## src/rtl/lcd_arb_pkg.sv

```systemverilog
// Shared types and constants for the LCD display arbiter: FSM states,
// requester indices and the power-on banner text.
package lcd_arb_pkg;

  typedef enum logic [1:0] {
    ST_IDLE  = 2'd0,
    ST_WRITE = 2'd1,
    ST_HOLD  = 2'd2
  } state_t;

  localparam logic [1:0] REQ_METRICS = 2'd0;
  localparam logic [1:0] REQ_RX      = 2'd1;
  localparam logic [1:0] REQ_ALARM   = 2'd2;
  localparam logic [1:0] OWNER_NONE  = 2'd3;

  localparam int ROW_W = 128;
  localparam int N_REQ = 3;

  localparam logic [ROW_W-1:0] BANNER_ROW1 = "  Cold Storage  ";
  localparam logic [ROW_W-1:0] BANNER_ROW2 = "     Welcome    ";

  typedef struct packed {
    logic       valid;
    logic [1:0] idx;
  } pick_t;

  // Width of a counter that must hold 0..max_val, never narrower than 1 bit.
  function automatic int cnt_width(input int unsigned max_val);
    return (max_val < 2) ? 1 : $clog2(max_val + 1);
  endfunction

endpackage

```

## src/rtl/lcd_hold_timer.sv

```systemverilog
// Loadable down-counter that saturates at zero; tracks how long the current
// screen owner is still protected from lower-priority replacement.
module lcd_hold_timer #(
  parameter int W = 1
) (
  input  logic         clk,
  input  logic         rst_n,
  input  logic         i_load,
  input  logic [W-1:0] i_load_val,
  input  logic         i_en,
  output logic         o_zero
);

  logic [W-1:0] r_cnt;

  // NOTE: sequential state uses non-blocking assignments so every flop samples pre-edge values.
  always_ff @(posedge clk or negedge rst_n) begin
    if (!rst_n) begin
      r_cnt <= '0;
    end else if (i_load) begin
      r_cnt <= i_load_val;
    end else if (i_en && (r_cnt != '0)) begin
      r_cnt <= r_cnt - W'(1);
    end
  end

  assign o_zero = (r_cnt == '0);

endmodule

```

## src/rtl/lcd_display_arbiter.sv

```systemverilog
// Shares one 16x2 LCD driver between alarm, RX-echo and metrics producers,
// with per-class minimum on-screen hold and a write watchdog.
module lcd_display_arbiter
  import lcd_arb_pkg::*;
#(
  parameter int unsigned HOLD_ALARM   = 3_000_000,
  parameter int unsigned HOLD_RX      = 2_000_000,
  parameter int unsigned HOLD_METRICS = 0,
  parameter int unsigned WR_TIMEOUT   = 100_000
) (
  input  logic                   clk,
  input  logic                   rst_n,
  input  logic [N_REQ-1:0]       i_req,
  input  logic [N_REQ*ROW_W-1:0] i_row1,
  input  logic [N_REQ*ROW_W-1:0] i_row2,
  output logic [N_REQ-1:0]       o_ack,
  output logic                   o_lcd_en,
  input  logic                   i_lcd_done,
  output logic [ROW_W-1:0]       o_lcd_row1,
  output logic [ROW_W-1:0]       o_lcd_row2,
  output logic [1:0]             o_owner,
  output logic                   o_busy,
  output logic                   o_timeout_err
);

  localparam int unsigned HOLD_MAX_AR = (HOLD_ALARM > HOLD_RX) ? HOLD_ALARM : HOLD_RX;
  localparam int unsigned HOLD_MAX    = (HOLD_MAX_AR > HOLD_METRICS) ? HOLD_MAX_AR : HOLD_METRICS;
  localparam int HW = cnt_width(HOLD_MAX);
  localparam int WW = cnt_width(WR_TIMEOUT);

  state_t           r_state;
  state_t           w_state_nxt;
  logic [N_REQ-1:0] r_ack;
  logic             r_lcd_en;
  logic             r_busy;
  logic             r_timeout_err;
  logic             r_armed;
  logic [1:0]       r_owner;
  logic [ROW_W-1:0] r_row1;
  logic [ROW_W-1:0] r_row2;
  logic [WW-1:0]    r_wd_cnt;

  pick_t            w_pick;
  logic             w_accept;
  logic             w_done;
  logic             w_timeout;
  logic             w_hold_zero;
  logic [HW-1:0]    w_hold_load;

  // Highest eligible index wins; a lower class than the owner needs an expired hold.
  function automatic pick_t pick_winner(input state_t st, input logic [N_REQ-1:0] req,
                                        input logic [1:0] owner, input logic hold_zero);
    pick_t p;
    p = '0;
    for (int i = 0; i < N_REQ; i++) begin
      if (req[i] && ((st == ST_IDLE) || (i >= int'(owner)) || hold_zero)) begin
        p.valid = 1'b1;
        p.idx   = 2'(i);
      end
    end
    return p;
  endfunction

  always_comb begin
    // NOTE: every signal driven here gets a default first so no latch is inferred.
    w_state_nxt = r_state;
    w_accept    = 1'b0;
    w_done      = 1'b0;
    w_timeout   = 1'b0;
    w_pick      = pick_winner(r_state, i_req, r_owner, w_hold_zero);
    case (r_state)
      ST_IDLE, ST_HOLD: begin
        if (w_pick.valid) begin
          w_accept    = 1'b1;
          w_state_nxt = ST_WRITE;
        end
      end
      ST_WRITE: begin
        if (r_armed && i_lcd_done) begin
          w_done      = 1'b1;
          w_state_nxt = ST_HOLD;
        end else if (r_wd_cnt == WW'(WR_TIMEOUT - 1)) begin
          w_timeout   = 1'b1;
          w_state_nxt = ST_HOLD;
        end
      end
      default: w_state_nxt = ST_IDLE;
    endcase
  end

  always_comb begin
    w_hold_load = '0;
    case (r_owner)
      REQ_ALARM:   w_hold_load = HW'(HOLD_ALARM);
      REQ_RX:      w_hold_load = HW'(HOLD_RX);
      REQ_METRICS: w_hold_load = HW'(HOLD_METRICS);
      default:     w_hold_load = '0;
    endcase
  end

  always_ff @(posedge clk or negedge rst_n) begin
    if (!rst_n) r_state <= ST_IDLE;
    else        r_state <= w_state_nxt;
  end

  // A watchdog expiry reloads zero so any waiting requester can take over at once.
  lcd_hold_timer #(.W(HW)) u_hold_timer (
    .clk        (clk),
    .rst_n      (rst_n),
    .i_load     (w_done | w_timeout),
    .i_load_val (w_done ? w_hold_load : '0),
    .i_en       (r_state == ST_HOLD),
    .o_zero     (w_hold_zero)
  );

  always_ff @(posedge clk or negedge rst_n) begin
    if (!rst_n) begin
      r_ack         <= '0;
      r_lcd_en      <= 1'b0;
      r_busy        <= 1'b0;
      r_timeout_err <= 1'b0;
      r_armed       <= 1'b0;
      r_owner       <= OWNER_NONE;
      r_row1        <= BANNER_ROW1;
      r_row2        <= BANNER_ROW2;
      r_wd_cnt      <= '0;
    end else begin
      r_ack         <= '0;
      r_timeout_err <= w_timeout;
      if (w_accept) begin
        r_ack[w_pick.idx] <= 1'b1;
        r_owner           <= w_pick.idx;
        r_row1            <= i_row1[w_pick.idx*ROW_W +: ROW_W];
        r_row2            <= i_row2[w_pick.idx*ROW_W +: ROW_W];
        r_lcd_en          <= 1'b1;
        r_busy            <= 1'b1;
        r_armed           <= 1'b0;
        r_wd_cnt          <= '0;
      end
      if (r_state == ST_WRITE) begin
        // A done level left over from the previous frame must drop before it counts.
        if (!i_lcd_done) r_armed <= 1'b1;
        if (!w_timeout)  r_wd_cnt <= r_wd_cnt + WW'(1);
      end
      if (w_done || w_timeout) begin
        r_lcd_en <= 1'b0;
        r_busy   <= 1'b0;
      end
    end
  end

  assign o_ack         = r_ack;
  assign o_lcd_en      = r_lcd_en;
  assign o_busy        = r_busy;
  assign o_timeout_err = r_timeout_err;
  assign o_owner       = r_owner;
  assign o_lcd_row1    = r_row1;
  assign o_lcd_row2    = r_row2;

endmodule

```

## config.mk

```make
export PLATFORM = asap7
export DESIGN_NAME = lcd_display_arbiter
export DESIGN_NICKNAME = d
export VERILOG_FILES = /design/src/rtl/lcd_arb_pkg.sv /design/src/rtl/lcd_hold_timer.sv /design/src/rtl/lcd_display_arbiter.sv
export SDC_FILE = /design/constraint.sdc
export NUM_CORES = 1
export LEC_CHECK = 0
export BUFFER_PORTS_ARGS = -buffer_cell BUFx2_ASAP7_75t_R
export CORE_AREA = 1.5 1.5 33.6 33.8
export CORNER = WC
export DETAILED_ROUTE_END_ITERATION = 6
export DIE_AREA = 0 0 35.1 35.3
export GPL_TIMING_DRIVEN = 0
export RECOVER_POWER = 100
export SKIP_LAST_GASP = 1
export SLEW_MARGIN = 10
export SYNTH_ARGS = -nofsm -noshare
export SYNTH_HDL_FRONTEND = slang
export SYNTH_SLANG_ARGS = --single-unit
```

## constraint.sdc

```tcl
# times in ps, capacitances in fF
create_clock -name clk -period 510 [get_ports clk]
set_input_delay 102 -clock clk [delete_from_list [all_inputs] [get_ports clk]]
set_output_delay 102 -clock clk [all_outputs]
set_load 2 [all_outputs]
```

# --- Word-level counts from Yosys, hierarchy flattened ---
# Index checks and enable logic that the tools add are counted.
word_totals:
  out_inout_bits: 264
  regBits: 305
classes:
  eq_ne: 7
  n_reduce_logical: 20
  n_addsub: 2
  n_bitwise: 1
  shift: 2
  n_mux: 29
  order_cmp: 5
op_table:
  columns: ["operator", "count"]
  rows:
  - ["384-bit by 10-bit variable part select with 128-bit output", 2]
  - ["22-bit 2-to-1 mux", 3]
  - ["17-bit 2-to-1 mux", 3]
  - ["22-bit one-hot mux with 2 select lines", 1]
  - ["22-bit logical NOT", 1]
  - ["22-bit nonzero test", 1]
  - ["22-bit by 1-bit subtractor with 22-bit output (second input constant)", 1]
  - ["17-bit by 1-bit adder with 17-bit output (second input constant)", 1]
  - ["17-bit equality test (second input constant)", 1]
  - ["1-bit 2-to-1 mux", 13]
  - ["3-bit 2-to-1 mux", 4]
  - ["1-bit logical OR", 7]
  - ["1-bit logical AND", 6]
  - ["2-bit 2-to-1 mux", 3]
  - ["2-bit by 1-bit equality test with 1-bit output (second input constant)", 2]
  - ["2-bit equality test (second input constant)", 2]
  - ["1-bit by 2-bit greater-or-equal comparator with 1-bit output (first input constant)", 2]
  - ["2-bit one-hot mux with 2 select lines", 1]
  - ["2-bit nonzero test", 2]
  - ["2-bit by 3-bit less-than comparator with 1-bit output (second input constant)", 1]
  - ["3-bit != test (second input constant)", 1]
  - ["1-bit demux with 2-bit select", 1]
  - ["2-bit by 1-bit greater-or-equal comparator with 1-bit output (second input constant)", 1]
  - ["2-bit greater-or-equal comparator (first input constant)", 1]
  - ["other kinds (5)", 5]

# --- Depth between registers and ports, before layout ---
# Gate-level depths: netlist of run 1.
depth:
  ltp_word: 12
  ltp_mapped: 10
  depth_no_buf: 6

# --- Hierarchy ---
# From an unflattened synthesis of run 1, not the netlist that was laid out.
unflattened:
  cells_unflattened: 2085
  area_unflattened_um2: 282.065
by_module_without_submodules:
  columns: ["module", "seq_area_each_um2", "cells_each", "area_each_um2", "n_inst"]
  rows:
  - ["lcd_display_arbiter", 107.280, 1934, 259.262, 1]
  - ["lcd_hold_timer", 8.340, 151, 22.803, 1]

# --- Worst setup path after synthesis of run 1 ---
# Ideal clock, no wire load.
synth_path:
  path_type: "reg2reg"
  start: "reg u_hold_timer.r_cnt[0]"
  end: "reg r_row1[112], in the netlist o_lcd_row1[112]"
  stages_incl_launch_ff: 11
  t_required_ps: 475.9
  synth_period_minus_slack_ps: 572.7
  arrival_time_ps: 538.6
  path_slack_ps: -62.7
  setup_time_ps: 34.1
  cell_sequence: "DFFASRHQNx1 AND5x2 AND5x1 AO21x1 BUFx3 OA21x2 BUFx3 BUFx4f BUFx3 AO222x2 OA21x2"
synth_via:
  elab_chain_cells: 8
  word_cells_on_any_way: 13
  classes_between: "shift (1); mux (5); reduce/logical (7)"
synth_rtl:
  columns: ["element", "line_no", "rtl"]
  rows:
  - ["start: declaration", "lcd_hold_timer.sv:14", "logic [W-1:0] r_cnt;"]
  - ["start signal: assignment", "lcd_hold_timer.sv:21", "r_cnt <= i_load_val;"]
  - ["start signal: assignment", "lcd_hold_timer.sv:23", "r_cnt <= r_cnt - W'(1);"]
  - ["22-bit logical NOT *", "lcd_hold_timer.sv:27", "assign o_zero = (r_cnt == '0);"]
  - ["1-bit logical OR", "lcd_display_arbiter.sv:56", "if (req[i] && ((st == ST_IDLE) || (i >= int'(owner)) || hold_zero)) begin"]
  - ["1-bit logical AND", "lcd_display_arbiter.sv:56", null]
  - ["3-bit 2-to-1 mux (2 in a row)", "lcd_display_arbiter.sv:56", null]
  - ["3-bit 2-to-1 mux *", "lcd_display_arbiter.sv:56", null]
  - ["parallel branches: the longest is 2 deep, another holds 384-bit by 10-bit variable part select with 128-bit output", null, null]
  - ["end signal: assignment", "lcd_display_arbiter.sv:133", "r_row1 <= i_row1[w_pick.idx*ROW_W +: ROW_W];"]
  - ["end: declaration", "lcd_display_arbiter.sv:39", "logic [ROW_W-1:0] r_row1;"]
# Every way passes the cells marked *.
# A chain may end at the register's enable or synchronous reset.

# --- Worst setup path in the final report of run 1 ---
layout_path:
  start: "reg u_hold_timer.r_cnt[1]"
  end: "reg r_row1[85], in the netlist o_lcd_row1[85]"
# Same word-level chain as after synthesis.

==> impl_metrics.toml, run 1 <==
[drt]
dr.pass1.iters = 4
routed_wl_mm = 12.3
drtIter0Drc = 561
ant_nets = 0
drc = 0
dr_total_vias = 25700
wl_per_cell_um = 3.51
via_per_inst = 7.33

[global_routing]
grt_pass1_wl_mm = 16.2
first_global_vias = 22600
grt_max_degree = 56
grt_overflow = 0
track_usage_pct = 11.0

[clock_tree]
cts_htree_levels = 1
clkTransAtPathRegs_ps = 26
clk_latency_ps = 134
cts_buffer_depth = 3
cts_sinks = 305
cts-root-buf = "BUFx8"
cts_tree = "done"
cts_buffers = 20

[finish]
layout-drive-gt1-share_pct = 59.7
final_cells = 3499
diodes = 0
post-route-util_pct = 37.6
nets = 3962
syn_to_final_growth_pct = 52.2

[synth]
synthesis.instances = 1729
yosys_register_bits = 305
synth-main-ff-cell = "DFFASRHQNx1"
syn_avg_cell_area_sq_um = 0.147
synth_common_cells = "305 x DFFASRHQNx1, 294 x INVx1, 200 x NAND2x1"
yosysMostFrequentCell = "DFFASRHQNx1"
synth_seq_area_share_pct = 45.4
synth_top_cell_by_area = "DFFASRHQNx1"
yosys-top-cells-area = "DFFASRHQNx1 45%, AO222x2 12%, OA21x2 7.8%, NAND2x1 6.9%, OA222x2 5.2%"
async_reset_ff_share_pct = 100
synth_area_sq_um = 254
synthDistinctLibCells = 36
synth.yosys.warnings = 1
synth.top_cell.area_share_pct = 45.4

[status]
status = "finished, violations left"
violations = "max-slew violations, negative setup slack"

[worst_setup_path]
critPathCaptureType = "flop"
cp_cell_sequence = "AND5x2 -> AND5x2 -> AO21x2 -> OA21x2 -> BUFx12f -> BUFx12f -> BUFx12f -> AO222x2 -> OA21x2"
critPathMostFrequentCell = "BUFx12f"
cp-start-kind = "flop"
slowest_delay_ps = 99
critPathMaxFanout = 10
cpLargestDelayFamily = "compound AO/OA/AOI/OAI gates"
cpMaxStageDelayCell = "DFFASRHQNx1"
worstPathRequired_ps = 604
critPathKind = "flop to flop"
crit_buf_inv = 3
arrival_ps = 663

[placed_design]
globalplace.congestion = 0.633
dp_hpwl_mm = 10.1
portBuffers = 1037
dpl.cell_count = 3374

[timing]
period_share_pct = 112
layout_setup_ws_ps = -59.1
slew_headroom_pct = -34.5
finalHoldViolations = 0
grt_setup_unrepaired = "true"
finalSetupViolCount = 313
fmax_mhz = 1760
drv_slew = 56
min_period_ps = 569
final.setup_skew_ps = 15.3
worstMarginPinSlew_ps = 430

[flow_run]
drv_cap = 0

[power_and_ir_drop]
vdd_drop_max_mv = 4.42
p_seq_share_pct = 27.2
p_sw_share_pct = 38.1
p_switching_mw = 1.60
pwr-share-comb_pct = 61.9
leakage_nw = 4000
p_clk_share_pct = 10.9
power.internal_mw = 2.59
power_density_nw_per_um2 = 10800
design_power_total_mw = 4.19

[floorplanning]
die_w_um = 35.1
die_area_sq_um = 1240
core-area_sq_um = 1030
ios = 1038
initial_core_util_pct = 24.7
die_h_um = 35.3
placementRows = 119

[worst_hold_path]
hold_path_class = "input pin to flop"
## worst min-delay path, delay by kind of cell
kind / cells / cell delay [ps]
AO/OA/AOI/OAI: 1 / 15
buffers and inverters: 2 / 51
## sequential cells by signal, summed over array words and instances (netlist names)
register / flops
o_lcd_row1: 128
o_lcd_row2: 128
u_hold_timer.r_cnt: 22
r_wd_cnt: 17
o_ack: 3
o_owner: 2
r_state: 2
o_busy: 1
o_timeout_err: 1
r_armed: 1
## final timing paths
check	endpoint	cells past startpoint	start	slack, ps
setup / recovery	o_lcd_row1[85]$_DFFE_PN1P_	9	u_hold_timer.r_cnt[1]$_DFFE_PN0P_	-59
hold / removal	r_armed$_DFF_PN0_	3	i_lcd_done	15
setup reg to reg	o_lcd_row1[85]$_DFFE_PN1P_	9	u_hold_timer.r_cnt[1]$_DFFE_PN0P_	-59
hold reg to reg	r_armed$_DFF_PN0_	1	r_armed$_DFF_PN0_	85
max in group asynchronous	o_lcd_row1[102]$_DFFE_PN1P_	6	rst_n	-44
min in group asynchronous	o_lcd_row2[43]$_DFFE_PN1P_	4	rst_n	26
## cell usage in the layout, fill, tap and decap left out, types with 8 or more instances in the layout
cell	n
OA21x2	194
BUFx3	46
AND4x1	12
OAI21x1	15
AND2x2	94
OA222x2	76
BUFx2	1102
BUFx12f	69
BUFx16f	19
AO222x2	180
BUFx4f	20
OR4x1	11
NAND2x1	183
INVx1	294
BUFx6f	46
DFFASRHQNx1	305
AND3x1	21
OR3x1	8
TIEHIx1	305
AO21x1	103
NAND2x2	17
## final cells by class
| type | instances | area [sq um] |
|---|---|---|
| Buffer | 150 | 23.1 |
| Clock buffer | 28 | 7.51 |
| Clock inverter | 7 | 0.627 |
| Fill cell | 5188 | 643 |
| Inverter | 294 | 12.9 |
| Multi-Input combinational cell | 975 | 116 |
| Sequential cell | 305 | 116 |
| Tap cell | 298 | 8.69 |
| Tie cell | 305 | 13.3 |
| Timing Repair Buffer | 1137 | 89.8 |
## power by group through the flow
stage	Sequential, mW	Combinational (mW)	Clock, mW
floorplan	1.13	1.57	0
global placement	1.17	2.25	0
detailed placement	1.15	2.26	0
CTS	1.14	2.46	0.466
global route	1.16	2.72	0.484
finish	1.14	2.59	0.458
## per-stage QoR
step / hold WS [ps] / cell area, sq um / setup TNS [ps] / setup slack, ps
final: 15.3 / 387 / -11342 / -59.1
after global routing: 6.82 / 387 / -15886 / -70.2
after CTS: 7.38 / 378 / -14024 / -65.3
after detailed placement: 85.2 / 357 / -30946 / -168
after global placement: 82.8 / 355 / -277945 / -1051
after floorplan: 59.2 / 270 / -4907 / -32.2
## routing by layer
| metal | part of all wire, % | GRT usage (%) | wire length [um] |
|---|---|---|---|
| M7 | 0 | 0 | 0 |
| M6 | 0.0081 | 0 | 1 |
| M5 | 8.2 | 4.56 | 1010 |
| M4 | 15 | 6.40 | 1810 |
| M3 | 44 | 20.8 | 5380 |
| M2 | 33 | 22.8 | 4090 |
## cell families after synthesis
| family | Yosys count | synth area share, % |
|---|---|---|
| other | 1 | 0.0172 |
| AOI/OAI and AO/OA | 599 | 31.3 |
| xor gates and xnor gates | 9 | 0.567 |
| DFF | 305 | 45.4 |
| and+or+nand+nor | 367 | 12.9 |
| buffers and inverters | 448 | 9.73 |
## repair_timing
item                                   4_1_cts  5_1_grt
endpoints found under the hold margin       47        0
pin swaps                                   16       50
setup endpoints to repair                  293      282
setup buffers                               44       18
gates cloned                                10       18
resized for setup                          192      155
hold buffers                                 4        0
Note: power is estimated with default switching activity, not from simulation.
==> run 2: changes to the inputs <==
ABC_AREA = 1   (was not set)
CORE_AREA = 1 1 34.6 34.8   (was 1.5 1.5 33.6 33.8)
DIE_AREA = 0 0 35.6 35.8   (was 0 0 35.1 35.3)
==> impl_metrics.toml, run 2 <==
[status]
status = "finished, violations left"
violations = "max-slew violations, negative setup slack"

[synth]
synth_top_cell_by_area = "DFFASRHQNx1"
synth_area_sq_um = 315
synth_common_cells = "530 x INVx1, 375 x OAI21x1, 371 x NAND2x1"
synth.yosys.warnings = 1
synthDistinctLibCells = 27
yosys_register_bits = 305
yosys-top-cells-area = "DFFASRHQNx1 37%, OAI21x1 14%, AOI21x1 13%, NAND2x1 10%, INVx1 7.4%"
synth.top_cell.area_share_pct = 36.7
synth_seq_area_share_pct = 36.7
async_reset_ff_share_pct = 100
synthesis.instances = 2583
synth-main-ff-cell = "DFFASRHQNx1"
syn_avg_cell_area_sq_um = 0.122
yosysMostFrequentCell = "INVx1"

[floorplanning]
placementRows = 124
die_area_sq_um = 1270
die_w_um = 35.6
die_h_um = 35.8
initial_core_util_pct = 28.0
ios = 1038
core-area_sq_um = 1120

[global_routing]
grt_overflow = 0
grt_max_degree = 54
first_global_vias = 28500
grt_pass1_wl_mm = 18.6
track_usage_pct = 12.3

[timing]
final.setup_skew_ps = 14.2
period_share_pct = 112
layout_setup_ws_ps = -61.3
slew_headroom_pct = -33.5
setup_tns_ps = -13922
finalHoldViolations = 0
drv_slew = 52
finalSetupViolCount = 325
min_period_ps = 571
fmax_mhz = 1750
worstMarginPinSlew_ps = 427
grt_setup_unrepaired = "true"

[placed_design]
place_area_sq_um = 421
portBuffers = 1037
dp_hpwl_mm = 10.9
dpl.cell_count = 4241
dp_worst_setup_slack_ps = -224
globalplace.congestion = 0.704

[clock_tree]
cts_buffers = 22
cts_tree = "done"
clk_latency_ps = 138
clkTransAtPathRegs_ps = 22
cts_htree_levels = 1
cts_buffer_depth = 3
cts_sinks = 305
cts-root-buf = "BUFx8"

[finish]
final_cell_mix = "1310 x BUFx2, 526 x INVx1, 375 x OAI21x1, 359 x AOI21x1"
design_area_sq_um = 484
final_cells = 4640
layout_commonest_cell = "BUFx2"
nets = 5088
diodes = 0
syn_to_final_growth_pct = 53.8
layout-drive-gt1-share_pct = 41.7

[drt]
wl_per_cell_um = 3.00
ant_nets = 0
via_per_inst = 6.63
drc = 0
routed_wl_mm = 13.9
drtIter0Drc = 365
dr.pass1.iters = 4
dr_total_vias = 30800

[worst_setup_path]
worstPathRequired_ps = 607
critPathKind = "flop to flop"
critPathMaxFanout = 10
arrival_ps = 668
cp-start-kind = "flop"
critPathCaptureType = "flop"

[power_and_ir_drop]
power_density_nw_per_um2 = 9430
vdd_drop_max_mv = 3.75
leakage_nw = 5220

[flow_run]
drv_cap = 0

[worst_hold_path]
hold_path_class = "input pin to flop"
-- run 2: cell types whose count changed after synthesis, sizes merged, moves of 26 or more --
| cell | change |
|---|---|
| OAI21 | +360 |
| AOI21 | +352 |
| INV | +236 |
| NOR2 | +229 |
| AO222 | -180 |
| NAND2 | +172 |
| OA21 | -150 |
| OA222 | -76 |
| AO21 | -44 |
| AND2 | -37 |
| NAND3 | +26 |
-- run 2: metal layers --
metal  vias up  wire, um  track usage, %  part of all wire, %
M5           2      1090            4.93                  7.8
M3        2388      6080            23.1                   44
M4         763      1940            6.84                   14
M7           -         2               0                0.014
M1       11200         -               -                    -
M2       16400      4790            26.0                   34
M6           2         0               0                    0
-- run 2: repair_timing --
item | CTS | global route
cloned | 22 | 37
setup buffers | 67 | 53
endpoints found under the hold margin | 201 | 3
setup endpoints to repair | 301 | 297
pin swaps | 35 | 34
resized for setup | 315 | 265
hold buffers | 193 | 3
-- run 2: final timing paths --
kind                       cells after the start                          end  slack, ps                              start
max reg2reg                                   12   o_lcd_row1[83]$_DFFE_PN0P_        -61  u_hold_timer.r_cnt[2]$_DFFE_PN0P_
max                                           12   o_lcd_row1[83]$_DFFE_PN0P_        -61  u_hold_timer.r_cnt[2]$_DFFE_PN0P_
min in group asynchronous                      3  o_lcd_row2[111]$_DFFE_PN0P_         25                              rst_n
min                                            3    o_lcd_row2[0]$_DFFE_PN0P_         12                        i_row2[128]
min reg2reg                                    1   o_lcd_row2[96]$_DFFE_PN0P_         82         o_lcd_row2[96]$_DFFE_PN0P_
max in group asynchronous                      5   o_lcd_row1[30]$_DFFE_PN1P_        -54                              rst_n
-- run 2: cells by family (layout without fill, tap and decap cells) --
kind of cell              Yosys count  count (layout)  share of synthesized area (%)
buffers and inverters             685            2126                           11.0
and+or+nand+nor                   739             740                           21.3
other                               1             305                         0.0139
xor gates and xnor gates            5               5                          0.255
DFF                               305             305                           36.7
AOI/OAI and AO/OA                 848             848                           30.7
-- run 2: where the power goes --
part	internal [mW]	total, mW	switching, mW
registers	0.948	1.04	0.0893
logic	1.33	3.04	1.70
clock network	0.261	0.486	0.225
-- run 2: final cells by class --
type                    count  area [sq um]
plain buffers             144          28.2
flip-flops and latches    305           116
tie cells                 305          13.3
clock buffers              30          7.89
repair buffers           1413           116
well taps                 311          9.07
multi-input cells        1593           170
fillers                  5990           639
clock inverters             9          1.08
inverters                 530          23.2
-- run 2: worst max-delay path: stages (launching register included) --
cell         delay [ps]
DFFASRHQNx1         100
NAND2x1              43
NOR2x2               30
NAND2x2              34
NOR3x2               33
OAI21x1              46
BUFx6f               48
BUFx6f               32
BUFx12f              28
BUFx4f               39
AO21x1               40
AOI21x1              27
OAI21x1              22
-- run 2: metrics by stage --
stage	util, %	power, mW	hold slack [ps]
6_report	43.1	4.56	11.8
5_1_grt	43.1	4.74	0.986
4_1_cts	41.5	4.30	0.133
3_5_place_dp	37.5	3.49	82.6
3_3_place_gp	37.3	3.48	82.0
2_1_floorplan	-	2.76	59.2
